==> src/rtl/datapath_pkg.sv <==
// Shared datapath constants and the 2-entry skid buffer state encoding.
package datapath_pkg;

  localparam int unsigned REG_ADDR_W = 5;
  localparam int unsigned REG_ZERO   = 0;

  typedef enum logic [1:0] {
    EMPTY = 2'd0,
    ONE   = 2'd1,
    FULL  = 2'd2
  } skid_state_e;

endpackage

==> src/rtl/skid_buf2.sv <==
// Generic 2-entry valid/ready skid buffer with registered in_ready and output payload.
module skid_buf2
  import datapath_pkg::*;
#(
  parameter int unsigned DW = 7
) (
  input  logic          clk,
  input  logic          reset_n,
  input  logic [DW-1:0] in_data,
  input  logic          in_valid,
  output logic          in_ready,
  output logic [DW-1:0] out_data,
  output logic          out_valid,
  input  logic          out_ready
);

  skid_state_e   state_q, state_d;
  logic [DW-1:0] out_q, out_d;
  logic [DW-1:0] skid_q, skid_d;
  logic          in_ready_q, in_ready_d;
  logic          accept, xfer;

  assign in_ready  = in_ready_q;
  assign out_data  = out_q;
  // Derived from state so it drops together with the asynchronous reset.
  assign out_valid = (state_q != EMPTY);

  assign accept = in_valid && in_ready_q;
  assign xfer   = out_valid && out_ready;

  always_comb begin
    state_d = state_q;
    out_d   = out_q;
    skid_d  = skid_q;
    unique case (state_q)
      EMPTY: begin
        if (accept) begin
          out_d   = in_data;
          state_d = ONE;
        end
      end
      ONE: begin
        if (accept && xfer) begin
          out_d = in_data;
        end else if (accept) begin
          skid_d  = in_data;
          state_d = FULL;
        end else if (xfer) begin
          state_d = EMPTY;
        end
      end
      FULL: begin
        if (xfer) begin
          out_d   = skid_q;
          state_d = ONE;
        end
      end
      default: state_d = EMPTY;
    endcase
    in_ready_d = (state_d != FULL);
  end

  always_ff @(posedge clk or negedge reset_n) begin
    if (!reset_n) begin
      state_q    <= EMPTY;
      out_q      <= '0;
      skid_q     <= '0;
      in_ready_q <= 1'b1;
    end else begin
      state_q    <= state_d;
      out_q      <= out_d;
      skid_q     <= skid_d;
      in_ready_q <= in_ready_d;
    end
  end

endmodule

==> src/rtl/wr_dest_sel_pipe.sv <==
// Registered write-destination selector: picks one of N_IN fields, flags oob/zero,
// pipelines through a 2-entry skid buffer and counts out-of-range selects.
module wr_dest_sel_pipe
  import datapath_pkg::*;
#(
  parameter int unsigned W         = REG_ADDR_W,
  parameter int unsigned N_IN      = 5,
  parameter int unsigned SEL_W     = 3,
  parameter int unsigned ZERO_FLAG = 1,
  parameter int unsigned CNT_W     = 8
) (
  input  logic              clk,
  input  logic              reset_n,
  input  logic [N_IN*W-1:0] in_data,
  input  logic [SEL_W-1:0]  in_sel,
  input  logic              in_valid,
  output logic              in_ready,
  output logic [W-1:0]      out_data,
  output logic              out_oob,
  output logic              out_zero,
  output logic              out_valid,
  input  logic              out_ready,
  output logic [CNT_W-1:0]  oob_count,
  input  logic              cnt_clr
);

  logic [W-1:0]     sel_val;
  logic             oob, zero, accept;
  logic [W+1:0]     pay_out;
  logic [CNT_W-1:0] cnt_q, cnt_d;

  // Out-of-range codes fall back to the last candidate.
  always_comb begin
    sel_val = in_data[(N_IN-1)*W +: W];
    for (int unsigned k = 0; k < N_IN; k++) begin
      if (32'(in_sel) == k) sel_val = in_data[k*W +: W];
    end
    oob  = (32'(in_sel) >= N_IN);
    zero = (ZERO_FLAG != 0) && (sel_val == W'(REG_ZERO));
  end

  skid_buf2 #(.DW(W + 2)) u_skid (
    .clk       (clk),
    .reset_n   (reset_n),
    .in_data   ({oob, zero, sel_val}),
    .in_valid  (in_valid),
    .in_ready  (in_ready),
    .out_data  (pay_out),
    .out_valid (out_valid),
    .out_ready (out_ready)
  );

  assign out_oob  = pay_out[W+1];
  assign out_zero = pay_out[W];
  assign out_data = pay_out[W-1:0];

  assign accept = in_valid && in_ready;

  always_comb begin
    cnt_d = cnt_q;
    if (cnt_clr) begin
      cnt_d = '0;
    end else if (accept && oob && (cnt_q != '1)) begin
      cnt_d = cnt_q + 1'b1;
    end
  end

  always_ff @(posedge clk or negedge reset_n) begin
    if (!reset_n) cnt_q <= '0;
    else          cnt_q <= cnt_d;
  end

  assign oob_count = cnt_q;

endmodule

==> config.mk <==
export PLATFORM = ihp-sg13g2
export DESIGN_NAME = wr_dest_sel_pipe
export DESIGN_NICKNAME = d
export VERILOG_FILES = /design/src/rtl/datapath_pkg.sv /design/src/rtl/skid_buf2.sv /design/src/rtl/wr_dest_sel_pipe.sv
export SDC_FILE = /design/constraint.sdc
export NUM_CORES = 1
export LEC_CHECK = 0
export BUFFER_PORTS_ARGS = -buffer_cell sg13g2_buf_4
export CAP_MARGIN = 20
export CORE_ASPECT_RATIO = 0.9
export CORE_MARGIN = 20
export CORE_UTILIZATION = 25
export CTS_CLUSTER_DIAMETER = 60
export DETAILED_ROUTE_END_ITERATION = 8
export PLACE_DENSITY = 0.4
export RECOVER_POWER = 50
export SLEW_MARGIN = 20
export SYNTH_ARGS = -nofsm -noshare
export SYNTH_HDL_FRONTEND = slang
export SYNTH_SLANG_ARGS = --single-unit
==> constraint.sdc <==
create_clock -name clk -period 1.35 [get_ports clk]
set_input_delay 0.135 -clock clk [delete_from_list [all_inputs] [get_ports clk]]
set_output_delay 0.135 -clock clk [all_outputs]
set_load 0.1 [all_outputs]
==> results of run 1 <==
flip-flops by register name (all words and copies together) (netlist names):
name	flops
u_skid.in_ready	1
u_skid.skid_q	7
u_skid.out_data	7
u_skid.state_q	2
oob_count	8
power by group:
| group | total, mW | internal, mW | switching (mW) |
|---|---|---|---|
| Clock | 0.308 | 0.144 | 0.164 |
| Combinational | 0.893 | 0.283 | 0.609 |
| Sequential | 1.36 | 1.28 | 0.0760 |
| Total | 2.56 | 1.71 | 0.849 |
worst max-delay path: cells and delay by family (launching register included):
| family | cells | cell delay [ns] |
|---|---|---|
| flops | 1 | 0.22 |
| compound gates | 1 | 0.17 |
| buf+inv | 1 | 0.15 |
| simple gates | 2 | 0.27 |
| mux | 1 | 0.17 |
Yosys cell counts (2+ instances only):
| cell type | count | area [sq um] |
|---|---|---|
| a21o_1 | 2 | 25.4 |
| a21oi_1 | 15 | 136 |
| a221oi_1 | 2 | 29.0 |
| and2_1 | 5 | 45.4 |
| and3_1 | 2 | 25.4 |
| buf_1 | 2 | 14.5 |
| buf_4 | 2 | 29.0 |
| dfrbpq_1 | 25 | 1220 |
| inv_1 | 6 | 32.7 |
| mux2_1 | 16 | 290 |
| mux4_1 | 2 | 76.2 |
| nand2_1 | 6 | 43.5 |
| nand2b_1 | 6 | 54.4 |
| nand3_1 | 3 | 27.2 |
| nor2_1 | 18 | 131 |
| nor2b_1 | 3 | 27.2 |
| nor3_1 | 3 | 27.2 |
| o21ai_1 | 12 | 109 |
| xor2_1 | 3 | 43.5 |
cell usage in the layout, fill, tap and decap left out, drive strengths merged:
cell,n
a21o,2
a21oi,15
a221oi,2
and2,6
and3,2
buf,63
dfrbpq,25
inv,9
mux2,16
mux4,2
nand2,6
nand2b,6
nand3,3
nand3b,1
nand4,1
nor2,18
nor2b,4
nor3,4
nor4,2
o21ai,12
or2,1
or3,1
xnor2,1
xor2,3
area by class of cell:
class,count,area [sq um]
fillers,631,6340
flip-flops and latches,25,1230
multi-input cells,108,1220
repair buffers,58,715
clock buffers,5,72.6
inverters,6,32.7
clock inverters,3,16.3
logic make-up (layout without fill, tap and decap cells):
kind of cell / count (synthesis) / after routing / synth area share (%)
AO/OA/AOI/OAI: 31 / 31 / 11.8
XOR/XNOR: 4 / 4 / 2.28
buffers and inverters: 11 / 72 / 3.92
flip-flops: 25 / 25 / 48.1
multiplexers: 18 / 18 / 14.4
AND/OR/NAND/NOR: 55 / 55 / 19.6
final timing paths:
path                              startpoint            endpoint  slack [ns]  cells past startpoint
setup / recovery           u_skid.state_q[0]  u_skid.out_data[0]        0.26                      5
hold / removal                       cnt_clr        oob_count[2]         0.1                      2
setup reg to reg           u_skid.state_q[0]  u_skid.out_data[0]        0.26                      5
max in group asynchronous            reset_n        oob_count[6]        0.79                      2
hold reg to reg             u_skid.skid_q[1]    u_skid.skid_q[1]        0.29                      2
min in group asynchronous            reset_n     u_skid.in_ready        0.25                      1
routing by layer:
| layer | GRT usage, % | share of wire (%) | up-vias |
|---|---|---|---|
| Metal5 | 0 | 0 | - |
| Metal4 | 0 | 0.16 | 0 |
| Metal3 | 6.33 | 42 | 4 |
| Metal2 | 10.4 | 57 | 508 |
| Metal1 | - | - | 649 |
==> impl_results.md, run 1 <==
- Initial Util: 26.5%
- Non-filler instance count after layout: 205
- Final setup viols: 0
- Final GP Congestion: 0.474
- Post-DP Area: around 3300 sq um
- Synthesized area: 2550 sq um
- CTS Buffer Depth: 2
- Measured slew at the worst slew-check pin: 0.431 ns
- Width of the die: approximately 150 um
- Hold_buf cts: 0
- Area of the die: 19900 sq um
- Critical path's largest stage delay: between 0.2 and 0.25 ns
- Post-route setup TNS: 0 ns
- Tap Cells: 0
- Drt via density: 5.66
- Minimum period implied by the final worst setup slack: between 1 and 1.5 ns
- Io pins: 50
- Metal3 routed WL: 2400 um
- Clock Latency Late Sink: 0.19 ns
- Reg clk slew, reported paths: around 0.05 ns
- GRT Util Overall: a little over 4%
- DR DRC count: 0
- CTS resizes: 0
- Utilization after layout: roughly a third
- Antenna diodes: 0
- Vias in the first global route: around 1300
- Cells after DPL: 197
- Final Power: 2.56 mW
- Metal2 Wirelength: ~3200 um
- Hold_ws: 0.0966 ns
- Row cnt: 24
- DR vias: 1161
- RSZ-0062 raised after global routing: no
- CTS tree: built
- Register bit total from synthesis: 25
- Metal4 wire length: ~9 um
- Port Buffers: 49
- Layout cell share with drive strength beyond 1: 25.9%
- DRT iter0 DRCs: 35
- Global-route wire length before repair: 8730 um
- Setup WS post-layout: 0.258 ns
- Critical Path Sink Type: register
- Num CTS Buffers: 5
- Netlist cell types: 30
- Worst path required time: 1.43 ns
- Worst Path Max Fanout: 7
- Initial antenna violation count: 0
- Max Cap Viol: 0
- Most used flip-flop cell after synthesis: dfrbpq_1
- CTS HTree Levels: 2
- Startpoint Class: register
- WL final: ~5700 um
- Max-fanout violation count: 0
- Outcome: completed
- Pwr Density: 778 nW/um^2
- Worst vdd ir: about 7000 uV
- Hold Violations, Final: 0
- Final Skew: 0.00297 ns
- DIE HEIGHT: approximately 140 um
- Post-DRT Antenna Nets: 0
- Final HPWL DP: 4790 um
- Seq/Total Area, Yosys: 48.1%
- Ys Warns: 1
- Area Growth Syn to Fin: 29.1%
- Critical path, cell by cell: nor2b_2 > nor3_1 > a21o_1 > buf_2 > mux2_1
- Cell area after layout: about 3300 sq um
- Largest net degree at the start of global routing: 9
- Wire length per cell after detailed routing: around 28 um
- CP max stage cell: dfrbpq_1
- Core region area: a little under 10000 sq um
- Period utilization: roughly four fifths
- CTS Sinks: 25
- Crit Path Class: reg -> reg
- Synth Instances: roughly 140
- Post-Syn Nets: 177
- Dpl ws: 0.174 ns
- First-pass detailed-route iteration total: 3
- Setup bufs post-CTS: 0
- Hold crit path type: in -> reg
- Crit path DAT: between 1 and 1.5 ns
- Overflow after GRT: 0
- Nets: 237
- Slew HR: 82.8%
- Peak Freq: 0.916 GHz
- Leakage power: ~420 nW
- Max-slew violations: 0
- Synth Area per Inst: roughly 18 sq um
- Root buffer cell: buf_4
Note: power is estimated with default switching activity, not from simulation.
==> inputs of run 2 (changes only) <==
==> constraint.sdc (replaced) <==
create_clock -name clk -period 1.1 [get_ports clk]
set_input_delay 0.11 -clock clk [delete_from_list [all_inputs] [get_ports clk]]
set_output_delay 0.11 -clock clk [all_outputs]
set_load 0.1 [all_outputs]
==> run 2 against run 1 <==
  * Fmax grew 8.8%
  * Highest routed layer unchanged
  * Largest power group unchanged
  * Flip-flop and latch count stayed put
  * Largest cell class unchanged
  * Power grew 26%
  * Clock skew grew 0.0038 ns
  * Sequential share of layout area is 1.2 points lower
  * Via count grew 3.6%
==> impl_results.md, run 2 (same netlist as run 1, synthesis figures left out) <==
- Row cnt: 24 (unchanged)
- Global-route wire length before repair: 8880 um (+1.7%)
- Io pins: 50 (unchanged)
- Final GP Congestion: 0.483 (+1.9%)
- GRT Util Overall: 4.10% (+0.066 points)
- Vias in the first global route: 1365 (+5.6%)
- Minimum period implied by the final worst setup slack: 1.00 ns (-0.0885 ns)
- Outcome: completed
- CTS Sinks: 25 (unchanged)
- Most frequent cells in the layout: 46 x buf_4, 28 x buf_1, 18 x nor2_1
- Hold_buf cts: 0 (unchanged)
- Final setup viols: 0 (unchanged)
- Tap Cells: 0 (unchanged)
- Reg clk slew, reported paths: 0.05 ns (about the same)
- Antenna diodes: 0 (unchanged)
- Startpoint Class: register
- Slew HR: 83.1% (+0.31 points)
- Cells after DPL: 207 (+5.1%)
- Post-DRT Antenna Nets: 0 (unchanged)
- Non-filler instance count after layout: 218 (+6.3%)
- Utilization after layout: 35.6% (+1.5 points)
- Width of the die: 146 um (unchanged)
- Overflow after GRT: 0 (unchanged)
- RSZ-0062 raised after global routing: yes
- Clock Latency Late Sink: 0.19 ns (about the same)
- DIE HEIGHT: 136 um (unchanged)
- CTS HTree Levels: 2 (unchanged)
- Max-fanout violation count: 0 (unchanged)
- DR vias: 1203 (+3.6%)
- DRT iter0 DRCs: 35 (unchanged)
- Area of the die: 19900 sq um (unchanged)
- Period utilization: 91.2% (+10 points)
- Initial antenna violation count: 0 (unchanged)
- Worst vdd ir: 8460 uV (+20%)
- Worst path required time: 1.18 ns (-0.25 ns)
- Max reg flops: 8 (unchanged)
- Area Growth Syn to Fin: 34.5%
- Max-slew violations: 0 (unchanged)
- CTS tree: built
- First-pass detailed-route iteration total: 4 (+1)
- Leakage power: 406 nW (-2.2%)
- Critical Path Sink Type: register
- Drt via density: 5.52 (-2.6%)
- Largest net degree at the start of global routing: 9 (unchanged)
- Most common cell after layout, fill and taps aside: buf_4
- Crit path DAT: 1.08 ns (-0.09 ns)
- Initial Util: 26.5% (unchanged)
- Max Cap Viol: 0 (unchanged)
- Worst Path Max Fanout: 5 (-2)
- Crit Path Class: reg -> reg
- Num CTS Buffers: 5 (unchanged)
- Hold crit path type: in -> reg
- Final Skew: 0.00680 ns (+0.00382 ns)
- Post-DP Area: 3360 sq um (+2.9%)
- R2R Setup Slk: 0.1 ns (-0.16 ns)
- Cell area after layout: 3430 sq um (+4.2%)
- Core region area: 9620 sq um (unchanged)
- WL final: 5590 um (-1.1%)
- Peak Freq: 0.997 GHz (+8.8%)
- Layout cell share with drive strength beyond 1: 29.4% (+3.5 points)
- Nets: 250 (+5.5%)
- Hold Violations, Final: 0 (unchanged)
- Root buffer cell: buf_4
- Pwr Density: 937 nW/um^2 (+20%)
- Measured slew at the worst slew-check pin: 0.423 ns (-0.00783 ns)
- CTS Buffer Depth: 2 (unchanged)
- DR DRC count: 0 (unchanged)
- Post-route setup TNS: 0 ns (unchanged)
- Wire length per cell after detailed routing: 25.6 um (-7.0%)
- Final HPWL DP: 4720 um (-1.4%)
- Port Buffers: 49 (unchanged)
## run 2: changes by cell type in the layout (fill, tap and decap cells not counted), sizes merged
cell	before	now
buf	63	76
## run 2: path summary, 6_finish.rpt
check	from	end	depth (start not counted)
max	u_skid.in_ready	u_skid.skid_q[5]	5
min in group asynchronous	reset_n	oob_count[3]	1
max in group asynchronous	reset_n	oob_count[7]	2
min	cnt_clr	oob_count[1]	2
min reg2reg	u_skid.skid_q[1]	u_skid.skid_q[1]	2
max reg2reg	u_skid.in_ready	u_skid.skid_q[5]	5
## run 2: worst max-delay path, cell delays in order (launching register included)
cell	delay (ns)
dfrbpq_1	0.19
nand2b_2	0.12
buf_1	0.09
nor2_1	0.12
and2_2	0.19
mux2_1	0.18
## run 2: final cells by class
type,instances,area [sq um]
fillers,631,6200
flip-flops and latches,25,1240
multi-input cells,108,1240
repair buffers,71,831
clock buffers,5,72.6
inverters,6,32.7
clock inverters,3,16.3
## run 2: report_power, final
part           switching [mW]  internal [mW]
Clock                   0.203          0.176
Sequential             0.0849           1.57
Combinational           0.769          0.405
Total                    1.06           2.15
## run 2: what timing repair did
item / in CTS / in global routing
gates cloned: 0 / 0
pin swaps: 1 / 6
hold endpoints to repair: 0 / 0
setup buffers: 1 / 2
setup endpoints to repair: 2 / 10
resized for setup: 0 / 4
## run 2: per-layer routing
layer / up-vias / track usage [%] / wire length (um)
Metal5: - / 0 / 0
Metal4: 0 / 0 / 4
Metal3: 2 / 6.53 / 2420
Metal2: 529 / 10.4 / 3170
Metal1: 672 / - / -
## run 2: metrics by stage
step	power, mW	hold WS [ns]	worst slack [ns]
6_report	3.21	0.0769	0.0969
5_1_grt	3.37	0.0721	-0.00480
4_1_cts	3.30	0.0735	0.0544
3_5_place_dp	2.92	0.277	0.0106
3_3_place_gp	2.91	0.273	0.0415
2_1_floorplan	2.52	0.163	-0.0927
==> inputs of run 3 (changes only) <==
--- a/config.mk
+++ b/config.mk
@@ -9,10 +9,10 @@
 export CAP_MARGIN = 20
 export CORE_ASPECT_RATIO = 0.9
 export CORE_MARGIN = 20
-export CORE_UTILIZATION = 25
+export CORE_UTILIZATION = 50
 export CTS_CLUSTER_DIAMETER = 60
 export DETAILED_ROUTE_END_ITERATION = 8
-export PLACE_DENSITY = 0.4
+export PLACE_DENSITY = 0.75
 export RECOVER_POWER = 50
 export SLEW_MARGIN = 20
 export SYNTH_ARGS = -nofsm -noshare
==> run 3 against run 2 <==
  * Clock-buffer cell count stayed put
  * Flip-flop and latch count stayed put
  * Routed wire length is 1.7% lower
  * Global-route usage is 2.2 points higher
  * Highest routed layer unchanged
  * Clock skew is 0.0015 ns lower
  * Die area is 38% lower
  * Power is 1.2% lower
  * Design area is 1.9% lower
  * Critical path depth stayed put
  * Largest cell class unchanged
  * Largest power group unchanged
  * Register-to-register slack worse by 0.05 ns
  * Critical endpoint is now oob_count[2]
  * Final cell count is 2.8% lower
  * Setup slack worse by 0.054 ns
==> impl_results.md, run 3 (same netlist as run 1, synthesis figures left out) <==
- Metal2 Wirelength: 3340 um (+5.4%)
- Most common cell after layout, fill and taps aside: buf_4
- Post-DRT Antenna Nets: 0 (unchanged)
- Critical path, cell by cell: and2_2 > nand4_1 > o21ai_1 > or3_1 > a21oi_1
- CTS Sinks: 25 (unchanged)
- Post-DP Area: 3300 sq um (-1.7%)
- Overflow after GRT: 0 (unchanged)
- CTS tree: built
- Vias in the first global route: 1295 (-5.1%)
- Width of the die: 115 um (-21%)
- Peak Freq: 0.946 GHz (-5.1%)
- Max Cap Viol: 0 (unchanged)
- Final GP Congestion: 0.509 (+5.4%)
- Core region area: 4810 sq um (-50%)
- Drt via density: 5.97 (+8.2%)
- Startpoint Class: register
- Reg-to-Reg Start: oob_count[4]
- Worst Path Max Fanout: 4 (-1)
- Max-slew violations: 0 (unchanged)
- Cell family with most CP delay: simple AND/OR/NAND/NOR gates
- Io pins: 50 (unchanged)
- CP max stage cell: o21ai_1
- Dpl ws: -0.0247 ns (-0.0352 ns)
- Area of the die: 12400 sq um (-38%)
- Outcome: completed
- Num CTS Buffers: 5 (unchanged)
- DRT iter0 DRCs: 73 (+110%)
- Initial Util: 52.9% (+26 points)
- Critical path's largest stage delay: 0.25 ns (+0.06 ns)
- Critical Path Sink Type: register
- Clock Latency Late Sink: 0.19 ns (about the same)
- DR DRC count: 0 (unchanged)
- Period utilization: 96.1% (+4.9 points)
- Most frequent cells in the layout: 45 x buf_4, 23 x buf_1, 18 x nor2_1
- Nets: 244 (-2.4%)
- Root buffer cell: buf_4
- Hold crit path type: in -> reg
- Crit Path Class: reg -> reg
- Leakage power: 114 nW (-72%)
- Metal4 wire length: 123 um (+3000%)
- Worst path buffer plus inverter count: 0 (-1)
- Largest net degree at the start of global routing: 9 (unchanged)
- Final Skew: 0.00528 ns (-0.00152 ns)
- Layout cell share with drive strength beyond 1: 28.8% (-0.58 points)
- DR vias: 1266 (+5.2%)
- Worst Hold Launch: cnt_clr
- Cell area after layout: 3360 sq um (-1.9%)
- CTS Buffer Depth: 2 (unchanged)
- Final setup viols: 0 (unchanged)
- Antenna diodes: 0 (unchanged)
- First-pass detailed-route iteration total: 5 (+1)
- Max reg flops: 8 (unchanged)
- Max-fanout violation count: 0 (unchanged)
- Wire length per cell after detailed routing: 25.9 um (+1.1%)
- GRT Util Overall: 6.27% (+2.2 points)
- Row cnt: 17 (-29%)
- Global-route wire length before repair: 8660 um (-2.4%)
- Tap Cells: 0 (unchanged)
- Hold_ws: 0.0786 ns (+0.00174 ns)
- Pwr Density: 944 nW/um^2 (+0.72%)
- Final HPWL DP: 4660 um (-1.2%)
- Initial antenna violation count: 0 (unchanged)
- DIE HEIGHT: 108 um (-21%)
- Area Growth Syn to Fin: 32.0%
- Port Buffers: 49 (unchanged)
- Metal3 routed WL: 2030 um (-16%)
- Crit path DAT: 1.12 ns (+0.04 ns)
- Hold Violations, Final: 0 (unchanged)
- RSZ-0062 raised after global routing: no
- Measured slew at the worst slew-check pin: 0.429 ns (+0.00656 ns)
- Worst path required time: 1.16 ns (-0.02 ns)
- Minimum period implied by the final worst setup slack: 1.06 ns (+0.0539 ns)
- Post-route setup TNS: 0 ns (unchanged)
- Worst vdd ir: 9080 uV (+7.3%)
- Reg clk slew, reported paths: 0.05 ns (about the same)
- CTS HTree Levels: 2 (unchanged)
- Filler cell count in the final layout: 231 (-63%)
- WL final: 5490 um (-1.7%)
- Slew HR: 82.9% (-0.26 points)
- Worst Setup SP: oob_count[4]
- Setup WS post-layout: 0.0430 ns (-0.0539 ns)
run 3: cell types whose count changed in the layout (fill, tap and decap cells not counted), sizes merged:
cell / previous run / this run
buf: 76 / 70
run 3: report_power, final:
group / switching, mW / internal (mW)
sequential: 0.0856 / 1.57
combinational: 0.778 / 0.365
clock: 0.196 / 0.176
total: 1.06 / 2.11
run 3: final timing paths:
check                                    to  slack, ns  depth (start not counted)
min in group asynchronous      oob_count[1]       0.20                          1
max in group asynchronous  u_skid.skid_q[2]       0.60                          2
max                            oob_count[2]       0.04                          5
min                            oob_count[1]       0.08                          2
max reg2reg                    oob_count[2]       0.04                          5
min reg2reg                u_skid.skid_q[1]       0.29                          2
run 3: what timing repair did:
action,4_1_cts,5_1_grt
hold buffers,0,0
setup buffers,0,3
setup endpoints to repair,0,10
gates resized for setup,0,3
run 3: cell type report:
type                            count  area, sq um  share of cell area [%]
Inverter                            6         32.7                   0.971
Clock inverter                      3         16.3                   0.486
Clock buffer                        5         72.6                    2.16
Sequential cell                    25         1240                    36.9
Timing Repair Buffer               65          766                    22.8
Multi-Input combinational cell    108         1240                    36.8
run 3: per-stage QoR:
step | util, % | instances | power [mW]
3_3_place_gp | 68.6 | 201 | 2.86
4_1_cts | 70.5 | 209 | 3.26
6_report | 69.9 | 212 | 3.17
2_1_floorplan | - | 144 | 2.52
5_1_grt | 69.9 | 212 | 3.30
3_5_place_dp | 68.6 | 201 | 2.89
run 3: routing by layer:
layer	vias up	GRT usage, %	share of wire (%)
Metal1	660	-	-
Metal2	579	18.2	61
Metal3	27	8.57	37
Metal4	0	0	2.2
Metal5	-	0	0
